<file path="config.mk">
export PLATFORM = ihp-sg13g2
export DESIGN_NAME = load_store_unit
export DESIGN_NICKNAME = d
export VERILOG_FILES = /design/src/rtl/lsu_pkg.sv /design/src/rtl/lsu_lane_mux.sv /design/src/rtl/load_store_unit.sv
export SDC_FILE = /design/constraint.sdc
export NUM_CORES = 1
export LEC_CHECK = 0
export BUFFER_PORTS_ARGS = -buffer_cell sg13g2_buf_1
export CORE_MARGIN = 17
export CORE_UTILIZATION = 53
export CTS_CLUSTER_DIAMETER = 30
export DETAILED_ROUTE_END_ITERATION = 12
export GPL_TIMING_DRIVEN = 0
export PLACE_DENSITY = 0.78
export SYNTH_ARGS = -nofsm -noshare
export SYNTH_HDL_FRONTEND = slang
export SYNTH_SLANG_ARGS = --single-unit
</file>
<file path="constraint.sdc">
create_clock -name clk -period 1.9 [get_ports clk]
set_input_delay 0.19 -clock clk [delete_from_list [all_inputs] [get_ports clk]]
set_output_delay 0.19 -clock clk [all_outputs]
set_load 0.005 [all_outputs]
</file>
<file path="src/rtl/lsu_pkg.sv">
// rtl/lsu_pkg.sv - shared encodings, FSM states and address window defaults for the load/store unit
package lsu_pkg;

  localparam logic [1:0] SIZE_BYTE = 2'd0;
  localparam logic [1:0] SIZE_HALF = 2'd1;
  localparam logic [1:0] SIZE_WORD = 2'd2;
  localparam logic [1:0] SIZE_RSVD = 2'd3;

  localparam logic [31:0] DEFAULT_MEM_BASE  = 32'h7FFF0000;
  localparam logic [31:0] DEFAULT_MEM_LIMIT = 32'h7FFFFFFF;

  typedef enum logic [1:0] {IDLE, READ, WRITE, RESP} lsu_state_t;

  // Only the fields needed after accept: the word address lives in mem_address,
  // and word-store data goes straight to mem_write_data.
  typedef struct packed {
    logic        write;
    logic [1:0]  size;
    logic        sgn;
    logic [1:0]  offset;
    logic [15:0] wdata;
  } lsu_req_t;

endpackage

</file>
<file path="src/rtl/lsu_lane_mux.sv">
// rtl/lsu_lane_mux.sv - big-endian byte/half lane select, store merge, load extension and alignment check
module lsu_lane_mux
  import lsu_pkg::*;
(
  input  logic [1:0]  offset,
  input  logic [1:0]  size,
  input  logic        is_signed,
  input  logic [31:0] rdata,
  input  logic [15:0] wdata,
  output logic [31:0] merged,
  output logic [31:0] load_data,
  output logic        misalign
);

  logic [7:0]  lane_b;
  logic [15:0] lane_h;

  always_comb begin
    merged    = rdata;
    load_data = rdata;
    misalign  = 1'b0;
    lane_b    = 8'h00;
    lane_h    = 16'h0000;
    case (size)
      SIZE_BYTE: begin
        // Offset 0 is the most significant byte.
        case (offset)
          2'd0: begin lane_b = rdata[31:24]; merged[31:24] = wdata[7:0]; end
          2'd1: begin lane_b = rdata[23:16]; merged[23:16] = wdata[7:0]; end
          2'd2: begin lane_b = rdata[15:8];  merged[15:8]  = wdata[7:0]; end
          default: begin lane_b = rdata[7:0]; merged[7:0] = wdata[7:0]; end
        endcase
        load_data = {{24{is_signed & lane_b[7]}}, lane_b};
      end
      SIZE_HALF: begin
        if (offset[1]) begin
          lane_h       = rdata[15:0];
          merged[15:0] = wdata;
        end else begin
          lane_h        = rdata[31:16];
          merged[31:16] = wdata;
        end
        load_data = {{16{is_signed & lane_h[15]}}, lane_h};
        misalign  = offset[0];
      end
      SIZE_WORD: misalign = (offset != 2'd0);
      default: ;
    endcase
  end

endmodule

</file>
<file path="src/rtl/load_store_unit.sv">
// rtl/load_store_unit.sv - MEM-stage load/store initiator with sub-word RMW; LSU_BOUNDS_CHECK_EN enables address window check
module load_store_unit
  import lsu_pkg::*;
#(
  parameter int          READ_LATENCY = 1,
  parameter logic [31:0] MEM_BASE     = DEFAULT_MEM_BASE,
  parameter logic [31:0] MEM_LIMIT    = DEFAULT_MEM_LIMIT
) (
  input  logic        clk,
  input  logic        rst_n,
  input  logic        req_valid,
  output logic        req_ready,
  input  logic        req_write,
  input  logic [1:0]  req_size,
  input  logic        req_signed,
  input  logic [31:0] req_addr,
  input  logic [31:0] req_wdata,
  output logic        resp_valid,
  output logic [31:0] resp_rdata,
  output logic        resp_error,
  output logic        mem_write,
  output logic [31:0] mem_address,
  output logic [31:0] mem_write_data,
  input  logic [31:0] mem_read_data
);

  localparam logic [1:0] LAST_WAIT = 2'(READ_LATENCY - 1);
`ifdef LSU_BOUNDS_CHECK_EN
  localparam logic BOUNDS_EN = 1'b1;
`else
  localparam logic BOUNDS_EN = 1'b0;
`endif

  lsu_state_t  state_q, state_d;
  logic [1:0]  wait_q, wait_d;
  lsu_req_t    req_q, req_d;
  logic [31:0] addr_d, wdata_d, rdata_d;
  logic        err_d;

  logic [1:0]  mux_offset, mux_size;
  logic        mux_signed, misalign;
  logic [31:0] merged, load_data;
  logic        accept, out_of_bounds, req_err;

  assign req_ready  = rst_n && (state_q == IDLE);
  assign accept     = req_valid && req_ready;
  assign mem_write  = (state_q == WRITE);
  assign resp_valid = (state_q == RESP);

  // The lane mux checks alignment of the incoming request in IDLE and
  // serves the captured request in every other state.
  assign mux_offset = (state_q == IDLE) ? req_addr[1:0] : req_q.offset;
  assign mux_size   = (state_q == IDLE) ? req_size      : req_q.size;
  assign mux_signed = (state_q == IDLE) ? req_signed    : req_q.sgn;

  lsu_lane_mux u_lane_mux (
    .offset    (mux_offset),
    .size      (mux_size),
    .is_signed (mux_signed),
    .rdata     (mem_read_data),
    .wdata     (req_q.wdata),
    .merged    (merged),
    .load_data (load_data),
    .misalign  (misalign)
  );

  assign out_of_bounds = BOUNDS_EN && ((req_addr < MEM_BASE) || (req_addr > MEM_LIMIT));
  assign req_err       = misalign || (req_size == SIZE_RSVD) || out_of_bounds;

  always_comb begin
    state_d = state_q;
    wait_d  = wait_q;
    req_d   = req_q;
    addr_d  = mem_address;
    wdata_d = mem_write_data;
    rdata_d = resp_rdata;
    err_d   = resp_error;
    case (state_q)
      IDLE: begin
        if (accept) begin
          req_d   = '{write: req_write, size: req_size, sgn: req_signed,
                      offset: req_addr[1:0], wdata: req_wdata[15:0]};
          wait_d  = 2'd0;
          rdata_d = 32'h0;
          err_d   = req_err;
          if (req_err) begin
            state_d = RESP;
          end else begin
            addr_d = {req_addr[31:2], 2'b00};
            if (req_write && (req_size == SIZE_WORD)) begin
              wdata_d = req_wdata;
              state_d = WRITE;
            end else begin
              state_d = READ;
            end
          end
        end
      end
      READ: begin
        if (wait_q == LAST_WAIT) begin
          if (req_q.write) begin
            wdata_d = merged;
            state_d = WRITE;
          end else begin
            rdata_d = load_data;
            state_d = RESP;
          end
        end else begin
          wait_d = wait_q + 2'd1;
        end
      end
      WRITE:   state_d = RESP;
      RESP:    state_d = IDLE;
      default: state_d = IDLE;
    endcase
  end

  always_ff @(posedge clk or negedge rst_n) begin
    if (!rst_n) begin
      state_q        <= IDLE;
      wait_q         <= 2'd0;
      req_q          <= '0;
      mem_address    <= 32'h0;
      mem_write_data <= 32'h0;
      resp_rdata     <= 32'h0;
      resp_error     <= 1'b0;
    end else begin
      state_q        <= state_d;
      wait_q         <= wait_d;
      req_q          <= req_d;
      mem_address    <= addr_d;
      mem_write_data <= wdata_d;
      resp_rdata     <= rdata_d;
      resp_error     <= err_d;
    end
  end

endmodule

</file>
==> impl_results.md, run 1 <==
- Status: finished, violations left
- Violated checks: fanout limit
- Clock edge transition at the registers on the reported setup and hold paths: about 30 ps
- Max Clock Freq: 0.5466 GHz
- Post-Synthesis Cell Area: around 12000 sq um
- Number of clock sinks: 121
- Area after DPL: 13440 sq um
- Detail-routed via count per cell: 6.416
- CTS tree: built
- # setup viols final: 0
- Combinational cell fraction of total power: 33.6%
- Post-route antenna net violation count: 0
- Cell Count Post-Placement: 813
- Largest cells by area after synthesis: sg13g2_dfrbpq_1 51%, sg13g2_mux2_1 21%, sg13g2_a22oi_1 3.8%, sg13g2_nand2_1 2.4%, sg13g2_a221oi_1 2.3%
- Global routing usage summed across all routing layers: 11.99%
- Final estimated routing congestion in global placement: 0.5668
- Die Span X: between 150 and 200 um
- Detailed Routing Iterations Pass 1: 6
- Max Transition Viols Final: 0
- Starting density of the core: 54.84%
- Number of buffer and inverter stages on the critical path: 7
- Maximum number of pins on one net before global-route repair: 17
- Switching share of power: 26.17%
- Time the worst path needs with I/O delays and setup: between 1500 and 2000 ps
- Max-Cap Viols: 0
- Required time worst endpoint: 2150 ps
- Aggregate negative setup slack: 0 ps
- Leading area contributor after synthesis: sg13g2_dfrbpq_1
- Synth cell count leaders: 137 x sg13g2_mux2_1, 121 x sg13g2_dfrbpq_1, 41 x sg13g2_a22oi_1
- Setup WS post-layout: 70.47 ps
- Number of max-fanout violations in the final report: 1
- Number of standard-cell rows in the floorplan: 38
- Distinct cell type count after synthesis: 32
- Die area: around 33000 sq um
- Cell with the largest stage delay on the worst path: sg13g2_a221oi_1
- Final Hold Vio Count: 0
- Max-slew headroom at the worst pin: 90.31%
- Post-synthesis instance total: 560
- Static leakage power: between 500 and 600 nW
- Type of destination of the critical path: flop
- Cells traversed along the worst timing path: buf_8 > buf_4 > or2_1 > buf_8 > mux2_1 > buf_4 > buf_16 > buf_2 > nor2_2 > buf_1 > a221oi_1 > a22oi_1 > mux2_1
- Diodes inserted: 0
- Kind of critical path: flop to flop
- Worst-case vdd ir drop: between 9 and 10 mV
- Drt first-iter violations: 315
- Source-to-sink clock delay at the later pin of the worst-skew pair: 370 ps
- Initial antenna violation count: 0
- Share of post-route cells with drive strength above 1: between 10% and 20%
- Register bit count reported by yosys: about 120
- Synthesized area per cell: 20.73 sq um
- Maximum level of the CTS H-tree: 5
- Top flip-flop cell by instance count after synthesis: sg13g2_dfrbpq_1
- Seq/Total Area, Yosys: 51.07%
- Number of I/O port buffers: around 200
- Wire length per cell: 33.88 um
- Filler Cell Count: 872
- Power density cells: 887.9 nW/um^2
- Proportion of netlist area held by the largest area contributor: 51.07%
- Most repeated cell in the gate-level netlist after synthesis: sg13g2_mux2_1
- Overflow after GRT: 0
- Number of vias after detailed routing: 5685
- Setup repair after global routing missed its margin: false
- Fraction of power consumed by the clock network: 25.8%
- Worst setup slack before clock tree synthesis: -399.0 ps
- Nets: a little under 1000
- Finished Layout Cells: 886
- Critical Path Max Stage Delay: 200 ps
- Area growth from synthesis to layout: 32.20%
- Total area of multi-input combinational cells: 4857 sq um
- Cell chosen for the clock root: sg13g2_buf_8
- Vias in the first global route: roughly 6000
- Total power: roughly 14 mW
- Combined flip-flop and latch cell area: roughly 6000 sq um
- Total wire length: 30020 um
- Startpoint types: flop
- Maximum net fanout on the critical path: 8
- Number of buffers added by the clock tree synthesis step: 49
- Worst min-delay path category: input port to flop
- Design internal power: between 10 and 15 mW
- Worst Tran Pin Value: 243.0 ps
- Synthesis Warnings: 1
- Portion of total power attributed to sequential cells: approximately 40%
- Number of design rule violations left after detail routing: 0
- Number of primary I/O pins: 203
- Height of the die: 182.0 um
- CP arrival: 2080 ps
- Inserted tap cell count: 0
- Longest Clk Path Bufs: 3
- Final critical-path share of the clock period: 96.29%
- Setup skew after layout: 13.88 ps
- HPWL after detailed placement: 23610 um
- Switching power of the nets: 3.566 mW
- Final Cell Area: 15350 sq um
- Cell type group with the largest total delay on the critical path: buffers and inverters
- Core box area: 21170 sq um
- First-pass GRT wire length: ~45000 um
==> final cells by class <==
type                            count  share of cell area [%]
Timing Repair Buffer              269                   14.16
Sequential cell                   121                   38.63
Buffer                             51                   4.847
Multi-Input combinational cell    371                   31.65
Tie cell                            2                 0.09458
Clock inverter                      7                  0.2483
Inverter                           16                  0.5675
Clock buffer                       49                   9.801
==> power by group through the flow <==
stage	clock network [mW]	logic, mW	registers [mW]
floorplan	0	2.93	5.45
global placement	0	4.08	5.55
detailed placement	0	4.33	5.55
CTS	3.52	4.43	5.54
global route	3.67	4.92	5.63
finish	3.51	4.58	5.54
==> layer usage <==
metal / GRT usage (%) / routed length, um
Metal5: 0 / 54
Metal2: 30.40 / 15610
Metal4: 0.4337 / 1365
Metal3: 18.55 / 12990
==> logic make-up after synthesis <==
kind of cell / synth area share [%]
and+or+nand+nor: 9.020
other: 0.06253
muxes: 21.92
buffers and inverters: 7.034
AOI/OAI and AO/OA: 10.90
DFF: 51.07
==> stage by stage <==
stage	util [%]	hold slack, ps
detailed placement	63.52	284.7
global placement	61.67	279.8
floorplan	-	270.2
CTS	71.33	0.1563
finish	72.50	17.33
global route	72.50	0.5553
==> what timing repair did <==
item                                   CTS  global route
resized for setup                       18            19
setup buffers                            3             5
endpoints found under the hold margin    2             6
pin swaps                                4             9
setup endpoints to repair               85            78
hold buffers                             2             6
==> state kept, by name, indices dropped and copies added, names as in the netlist <==
signal,cells
state_q,2
resp_rdata,32
resp_error,1
req_q,22
mem_write_data,32
wait_q,2
mem_address,30
==> path summary, 6_finish.rpt <==
| kind | from | endpoint | slack, ps | depth (start not counted) |
|---|---|---|---|---|
| worst max-delay path | state_q[1] | mem_write_data[27] | 70 | 13 |
| worst min-delay path | req_wdata[8] | req_q[8] | 20 | 3 |
| worst max register to register | state_q[1] | mem_write_data[27] | 70 | 13 |
| worst min register to register | resp_error | resp_error | 290 | 2 |
| max in group asynchronous | rst_n | req_q[20] | 1130 | 4 |
| min in group asynchronous | rst_n | resp_rdata[0] | 220 | 2 |
==> cells in the final DEF (no fill, tap or decap), types with 2 or more instances in the layout <==
cell type,Yosys,routed
sg13g2_buf_1,18,259
sg13g2_mux2_1,137,137
sg13g2_dfrbpq_1,121,121
sg13g2_buf_8,9,47
sg13g2_a22oi_1,41,41
sg13g2_nand2_1,38,38
sg13g2_inv_1,16,23
sg13g2_buf_4,11,21
sg13g2_a21o_1,20,20
sg13g2_buf_16,3,19
sg13g2_nor2_1,18,18
sg13g2_a21oi_1,18,18
sg13g2_a221oi_1,18,18
sg13g2_buf_2,10,15
sg13g2_o21ai_1,14,14
sg13g2_nor2b_1,12,12
sg13g2_nor3_1,9,9
sg13g2_nand2b_1,8,8
sg13g2_dlygate4sd3_1,0,8
sg13g2_nor4_1,7,7
sg13g2_nand2_2,7,7
sg13g2_and2_1,5,5
sg13g2_and3_1,5,5
sg13g2_or2_1,4,4
sg13g2_nor2_2,3,3
sg13g2_tielo,1,2
==> worst min-delay path: cells and delay by family <==
family	cells	cell delay (ps)
buffers and inverters	2	90
AO/OA/AOI/OAI	1	60
(Power assumes the default switching activity.)
==> run 2, diff against run 1 <==
--- a/config.mk
+++ b/config.mk
@@ -5,9 +5,10 @@
 export SDC_FILE = /design/constraint.sdc
 export NUM_CORES = 1
 export LEC_CHECK = 0
+export ABC_AREA = 1
 export BUFFER_PORTS_ARGS = -buffer_cell sg13g2_buf_1
 export CORE_MARGIN = 17
-export CORE_UTILIZATION = 53
+export CORE_UTILIZATION = 55
 export CTS_CLUSTER_DIAMETER = 30
 export DETAILED_ROUTE_END_ITERATION = 12
 export GPL_TIMING_DRIVEN = 0
==> run 2 against run 1 <==
Net effect:
- final area rose by 20%
- cell count up 62%
- via count is 52% higher
- sequential share of layout area is 6.3 points lower
- largest cell class is now multi-input combinational cells
- critical path type unchanged
- global-route usage is 2.6 points higher
- largest power group is now combinational cells
- register-to-register slack worse by 30 ps
- count of clock-buffer cells in the layout unchanged
- worst setup slack got worse by 33 ps
- the run still ends with fanout limit unresolved
- fmax shrank 1.8%
==> impl_results.md, run 2 <==
- Kind of critical path: flop to flop
- Number of clock sinks: 121 (unchanged)
- Max-slew headroom at the worst pin: 89.88% (-0.43 points)
- Height of the die: 191.5 um (+5.2%)
- Maximum level of the CTS H-tree: 5 (unchanged)
- Synth cell count leaders: 347 x sg13g2_nand2_1, 121 x sg13g2_dfrbpq_1, 112 x sg13g2_inv_1
- # setup viols final: 0 (unchanged)
- Vias in the first global route: 8220 (+41%)
- Drt first-iter violations: 747 (+140%)
- Clock edge transition at the registers on the reported setup and hold paths: 30 ps (about the same)
- CTS tree: built
- Diodes inserted: 0 (unchanged)
- Core box area: 24330 sq um (+15%)
- Detail-routed via count per cell: 6.045 (-5.8%)
- Final estimated routing congestion in global placement: 0.5269 (-7.0%)
- Number of I/O port buffers: 200 (+1.0%)
- Number of buffer and inverter stages on the critical path: 8 (+1)
- Required time worst endpoint: 2130 ps (-20 ps)
- Post-synthesis instance total: 1044 (+86%)
- Total wire length: 41850 um (+39%)
- Status: finished, violations left
- Cell with the largest stage delay on the worst path: sg13g2_dfrbpq_1
- Maximum number of pins on one net before global-route repair: 17 (unchanged)
- Longest Clk Path Bufs: 3 (unchanged)
- Leading area contributor after synthesis: sg13g2_dfrbpq_1
- Synthesized area per cell: 13.08 sq um (-37%)
- Starting density of the core: 56.12% (+1.3 points)
- Share of post-route cells with drive strength above 1: 14.93% (+2.0 points)
- Die Span X: 191.5 um (+5.2%)
- WL Metal4: 4174 um (+210%)
- Violated checks: fanout limit
- Number of max-fanout violations in the final report: 1 (unchanged)
- Type of destination of the critical path: flop
- Proportion of netlist area held by the largest area contributor: 43.42% (-7.6 points)
- Cell Count Post-Placement: 1321 (+62%)
- Number of design rule violations left after detail routing: 0 (unchanged)
- Seq/Total Area, Yosys: 43.42% (-7.6 points)
- Metal2 wire length: 19780 um (+27%)
- Post-route antenna net violation count: 0 (unchanged)
- Final critical-path share of the clock period: 98.04% (+1.8 points)
- Global routing usage summed across all routing layers: 14.58% (+2.6 points)
- Cells traversed along the worst timing path: buf_8 > buf_4 > nor2_2 > buf_8 > buf_8 > nor2b_2 > nor2_2 > nand2_2 > buf_4 > buf_4 > nor2b_1 > nand2_2 > nand2_2 > nand2_2 > buf_8 > buf_4 > nand2_2 > nand2_1 > o21ai_1
- Number of vias after detailed routing: 8662 (+52%)
- Largest cells by area after synthesis: sg13g2_dfrbpq_1 43%, sg13g2_nand2_1 18%, sg13g2_nand3_1 6.9%, sg13g2_o21ai_1 5.3%, sg13g2_inv_1 4.5%
- Nets: 1531 (+56%)
- Static leakage power: 516.0 nW (+2.1%)
- Post-Synthesis Cell Area: 13650 sq um (+18%)
- Die area: 36690 sq um (+11%)
- CP arrival: 2100 ps (+20 ps)
- Finished Layout Cells: 1433 (+62%)
- Area growth from synthesis to layout: 34.44%
- Final Hold Vio Count: 0 (unchanged)
- Total power: 16.52 mW (+21%)
- Number of buffers added by the clock tree synthesis step: 49 (unchanged)
- Critical Path Max Stage Delay: 180 ps (-20 ps)
- Most numerous cell on the critical path: sg13g2_nand2_2
- Top flip-flop cell by instance count after synthesis: sg13g2_dfrbpq_1
- Commonest cells after routing, fill and taps aside: 335 x sg13g2_nand2_1, 273 x sg13g2_buf_1, 121 x sg13g2_dfrbpq_1
- HPWL after detailed placement: 31150 um (+32%)
- Max-Cap Viols: 0 (unchanged)
- Highest signal layer in the routed design: Metal5
- Max Clock Freq: 0.5368 GHz (-1.8%)
- Overflow after GRT: 0 (unchanged)
- Number of primary I/O pins: 203 (unchanged)
- Maximum net fanout on the critical path: 8 (unchanged)
- Startpoint types: flop
- Synthesis Warnings: 1 (unchanged)
- Time the worst path needs with I/O delays and setup: 1863 ps (+33.26 ps)
- Worst-case vdd ir drop: 19.62 mV (+98%)
- Initial antenna violation count: 0 (unchanged)
- Filler Cell Count: 1129 (+29%)
- Source-to-sink clock delay at the later pin of the worst-skew pair: 370 ps (about the same)
- Most repeated cell in the gate-level netlist after synthesis: sg13g2_nand2_1
- Detailed Routing Iterations Pass 1: 4 (-2)
- Wire length per cell: 29.20 um (-14%)
- Number of standard-cell rows in the floorplan: 41 (+7.9%)
- Inserted tap cell count: 0 (unchanged)
- Worst Tran Pin Value: 253.8 ps (+10.78 ps)
- Leading cell type in the layout, fill and taps excluded: sg13g2_nand2_1
- Setup skew after layout: 10.12 ps (-3.756 ps)
- Worst min-delay path category: input port to flop
- Max Transition Viols Final: 0 (unchanged)
- Top flop regs: mem_write_data: 32 flops, resp_rdata: 32 flops, mem_address: 30 flops
- Metal3 wire length: 17440 um (+34%)
- Cell type group with the largest total delay on the critical path: buffers and inverters
- Power density cells: 900.0 nW/um^2 (+1.4%)
- Distinct cell type count after synthesis: 25 (-22%)
- Cell chosen for the clock root: sg13g2_buf_8
- First-pass GRT wire length: 59410 um (+33%)
- Register bit count reported by yosys: 121 (unchanged)
-- run 2: changes by cell type in the layout (fill, tap and decap cells not counted), moves of 19 or more --
cell / change
sg13g2_inv_1: +96
sg13g2_o21ai_1: +66
sg13g2_buf_8: +23
sg13g2_a21o_1: -19
sg13g2_a22oi_1: -33
sg13g2_nand2_2: +43
sg13g2_nand3_1: +103
sg13g2_dlygate4sd3_1: +23
sg13g2_a21oi_1: +28
sg13g2_mux2_1: -135
sg13g2_nand2_1: +297
sg13g2_nor2_1: +40
-- run 2: cells by family (layout without fill, tap and decap cells) --
group	count (synthesis)	after routing	synth area share, %
other	1	2	0.05316
buffers and inverters	178	566	11.42
muxes	2	2	0.2658
DFF	121	121	43.42
AOI/OAI and AO/OA	139	139	9.448
and+or+nand+nor	603	603	35.39
-- run 2: timing repair --
action                                 4_1_cts  5_1_grt
endpoints found under the hold margin       31        0
pin swaps                                    9       15
setup endpoints to repair                   95       87
setup buffers                               12       12
hold buffers                                31        0
resized for setup                           40       64
-- run 2: area by class of cell --
class                      instances  area (sq um)  share of cell area, %
clock inverter                     7         38.10                 0.2076
inverter                         117         653.2                  3.559
timing repair buffer             332          3035                  16.54
multi-input combinational        744          6231                  33.95
tie                                2         14.52                0.07909
sequential                       121          5928                  32.30
buffer                            61         948.9                  5.171
clock buffer                      49          1504                  8.196
-- run 2: power by group --
group          internal [mW]  switching (mW)
logic                   3.09            4.38
clock network           2.50            1.01
registers               5.15           0.384
-- run 2: worst paths after layout --
| kind | from | slack, ps | end | depth (start not counted) |
|---|---|---|---|---|
| min in group asynchronous | rst_n | 250 | resp_rdata[30] | 2 |
| max reg2reg | state_q[0] | 40 | resp_rdata[8] | 19 |
| max in group asynchronous | rst_n | 800 | mem_address[15] | 6 |
| min | req_wdata[10] | 10 | req_q[10] | 3 |
| min reg2reg | resp_error | 290 | resp_error | 2 |
| max | state_q[0] | 40 | resp_rdata[8] | 19 |
-- run 2: per-stage QoR --
stage | util (%) | setup TNS (ps) | cell area [sq um] | hold WS [ps] | setup WS [ps]
final | 75.45 | 0 | 18350 | 12.80 | 37.21
after global routing | 75.45 | -295.3 | 18350 | 5.382 | -39.31
after CTS | 73.57 | 0 | 17900 | 1.047 | 1.211
after detailed placement | 64.38 | -34430 | 15660 | 281.9 | -561.6
after global placement | 62.12 | -400450 | 15110 | 275.6 | -2188
after floorplan | - | 0 | 13660 | 267.9 | 575.8
-- run 2: tightest hold or removal path: cells and delay by family --
family / cells / cell delay (ps)
buffers and inverters: 2 / 90
AO/OA/AOI/OAI: 1 / 60
-- run 2: per-layer routing --
| layer | global-route usage (%) | vias up |
|---|---|---|
| Metal1 | - | 4151 |
| Metal5 | 0.2019 | - |
| Metal2 | 36.01 | 3917 |
| Metal4 | 1.228 | 43 |
| Metal3 | 22.46 | 551 |
==> run 3, diff against run 2 <==
--- a/config.mk
+++ b/config.mk
@@ -7,8 +7,10 @@
 export LEC_CHECK = 0
 export ABC_AREA = 1
 export BUFFER_PORTS_ARGS = -buffer_cell sg13g2_buf_1
+export CELL_PAD_IN_SITES_DETAIL_PLACEMENT = 2
+export CELL_PAD_IN_SITES_GLOBAL_PLACEMENT = 2
 export CORE_MARGIN = 17
-export CORE_UTILIZATION = 55
+export CORE_UTILIZATION = 33
 export CTS_CLUSTER_DIAMETER = 30
 export DETAILED_ROUTE_END_ITERATION = 12
 export GPL_TIMING_DRIVEN = 0
==> run 3 against run 2 <==
Net effect:
- critical path depth fell by 1
- utilization is 30 points lower
- the run still ends with fanout limit unresolved
- cell count is 1.2% higher
==> impl_results.md, run 3 (synthesized netlist as in run 2, its figures left out) <==
- Setup skew after layout: 5.290 ps (-4.829 ps)
- Final critical-path share of the clock period: 97.58% (-0.46 points)
- Cell chosen for the clock root: sg13g2_buf_8
- Post-route antenna net violation count: 0 (unchanged)
- Maximum net fanout on the critical path: 8 (unchanged)
- Total area of multi-input combinational cells: 6218 sq um (-0.20%)
- Nets: 1548 (+1.1%)
- Max-Cap Viols: 0 (unchanged)
- Number of buffers added by the clock tree synthesis step: 49 (unchanged)
- Die area: 56350 sq um (+54%)
- First-pass GRT wire length: 72130 um (+21%)
- Static leakage power: 1465 nW (+180%)
- Number of max-fanout violations in the final report: 1 (unchanged)
- Maximum level of the CTS H-tree: 5 (unchanged)
- Hold Crit Start: req_wdata[9]
- Aggregate negative setup slack: 0 ps (unchanged)
- Detailed Routing Iterations Pass 1: 5 (+1)
- Leading cell type in the layout, fill and taps excluded: sg13g2_nand2_1
- Combined flip-flop and latch cell area: 5928 sq um (unchanged)
- Worst-case vdd ir drop: 28.94 mV (+47%)
- Number of primary I/O pins: 203 (unchanged)
- Time the worst path needs with I/O delays and setup: 1854 ps (-8.703 ps)
- Kind of critical path: flop to flop
- Number of vias after detailed routing: 8534 (-1.5%)
- Total power: 17.00 mW (+2.9%)
- Core box area: 40680 sq um (+67%)
- Global routing usage summed across all routing layers: 11.73% (-2.8 points)
- Max Clock Freq: 0.5393 GHz (+0.47%)
- Finished Layout Cells: 1450 (+1.2%)
- Final Hold Vio Count: 0 (unchanged)
- Share of post-route cells with drive strength above 1: 14.76% (-0.18 points)
- Top flop regs: mem_write_data: 32 flops, resp_rdata: 32 flops, mem_address: 30 flops
- Final estimated routing congestion in global placement: 0.5150 (-2.3%)
- Die Span X: 237.4 um (+24%)
- CTS tree: built
- Height of the die: 237.4 um (+24%)
- Number of clock sinks: 121 (unchanged)
- Total wire length: 51040 um (+22%)
- Type of destination of the critical path: flop
- Commonest cells after routing, fill and taps aside: 338 x sg13g2_nand2_1, 282 x sg13g2_buf_1, 121 x sg13g2_dfrbpq_1
- Number of design rule violations left after detail routing: 0 (unchanged)
- WL Metal4: 1519 um (-64%)
- Worst min-delay path category: input port to flop
- Initial antenna violation count: 0 (unchanged)
- HPWL after detailed placement: 39120 um (+26%)
- Area growth from synthesis to layout: 35.91%
- Source-to-sink clock delay at the later pin of the worst-skew pair: 380 ps (about the same)
- Detail-routed via count per cell: 5.886 (-2.6%)
- CP arrival: 2070 ps (-30 ps)
- Startpoint types: flop
- Longest Clk Path Bufs: 3 (unchanged)
- Required time worst endpoint: 2120 ps (about the same)
- Worst Tran Pin Value: 287.7 ps (+33.91 ps)
- Status: finished, violations left
- Inserted tap cell count: 0 (unchanged)
- Max Transition Viols Final: 0 (unchanged)
- Maximum number of pins on one net before global-route repair: 17 (unchanged)
- R2r startpoint: state_q[0]
- Diodes inserted: 0 (unchanged)
- Number of standard-cell rows in the floorplan: 53 (+29%)
- Overflow after GRT: 0 (unchanged)
- Metal2 wire length: 27180 um (+37%)
- Vias in the first global route: 9177 (+12%)
- Starting density of the core: 33.56% (-23 points)
- Worst setup slack before clock tree synthesis: -699.1 ps (-137.5 ps)
- Critical path origin: state_q[0]
- Setup WS post-layout: 45.91 ps (+8.703 ps)
- Max-slew headroom at the worst pin: 88.53% (-1.4 points)
- Power density cells: 916.1 nW/um^2 (+1.8%)
- # setup viols final: 0 (unchanged)
- Wire length per cell: 35.20 um (+21%)
- Clock edge transition at the registers on the reported setup and hold paths: 30 ps (about the same)
- Violated checks: fanout limit
- Filler Cell Count: 2833 (+150%)
- Cell Count Post-Placement: 1320 (-0.076%)
- Drt first-iter violations: 459 (-39%)
- Number of I/O port buffers: 200 (unchanged)
- Metal3 wire length: 22310 um (+28%)
## run 3: cell types whose count changed in the layout (fill, tap and decap cells not counted), sizes merged
cell / before / now
buf: 411 / 423
dlygate4sd3: 31 / 36
## run 3: critical path, stage by stage, from the launching register on
cell	delay (ps)
sg13g2_dfrbpq_1	190
sg13g2_buf_8	80
sg13g2_buf_8	80
sg13g2_nor2_2	60
sg13g2_buf_8	90
sg13g2_buf_8	80
sg13g2_nor2b_2	60
sg13g2_nor2_2	50
sg13g2_buf_8	90
sg13g2_nor2_2	120
sg13g2_nor2_2	70
sg13g2_nand2_2	40
sg13g2_o21ai_1	80
sg13g2_nor2_2	150
sg13g2_buf_8	140
sg13g2_buf_8	80
sg13g2_buf_4	110
sg13g2_nand2_1	60
sg13g2_o21ai_1	80
## run 3: per-stage QoR
stage | area, sq um | hold WS (ps) | util [%]
floorplan | 13660 | 267.9 | -
global placement | 15110 | 275.1 | 37.15
detailed placement | 15650 | 281.8 | 38.49
CTS | 18050 | 1.785 | 44.38
global route | 18550 | -2.527 | 45.61
finish | 18550 | 18.03 | 45.61
## run 3: power by group
part | switching [mW] | total (mW) | internal (mW)
Sequential | 0.407 | 5.55 | 5.15
Clock | 1.06 | 3.57 | 2.51
Combinational | 4.70 | 7.87 | 3.18
Total | 6.17 | 17.0 | 10.8
## run 3: worst paths after layout
| kind | cells past startpoint | slack, ps | to |
|---|---|---|---|
| min in group asynchronous | 3 | 450 | mem_address[9] |
| min | 3 | 20 | req_q[9] |
| max | 18 | 50 | mem_address[6] |
| max in group asynchronous | 5 | 890 | resp_rdata[10] |
| min reg2reg | 2 | 290 | resp_rdata[18] |
| max reg2reg | 18 | 50 | mem_address[6] |
## run 3: timing repair
action / in CTS / in global routing
setup buffers: 10 / 27
endpoints found under the hold margin: 36 / 0
pin swaps: 11 / 20
setup endpoints to repair: 96 / 87
hold buffers: 36 / 0
gates resized for setup: 51 / 53
## run 3: final cells by class
type                            instances  share of cell area [%]
Clock inverter                          7                  0.2054
Timing Repair Buffer                  349                   17.41
Inverter                              117                   3.520
Sequential cell                       121                   31.95
Tie cell                                2                 0.07823
Multi-Input combinational cell        744                   33.51
Buffer                                 61                   5.222
Clock buffer                           49                   8.107
## run 3: layer usage
layer | part of all wire, % | up-vias | global-route usage [%]
Metal5 | 0.045 | - | 0
Metal4 | 3.0 | 5 | 0.3662
Metal3 | 44 | 197 | 18.72
Metal1 | - | 4196 | -
Metal2 | 53 | 4136 | 28.91
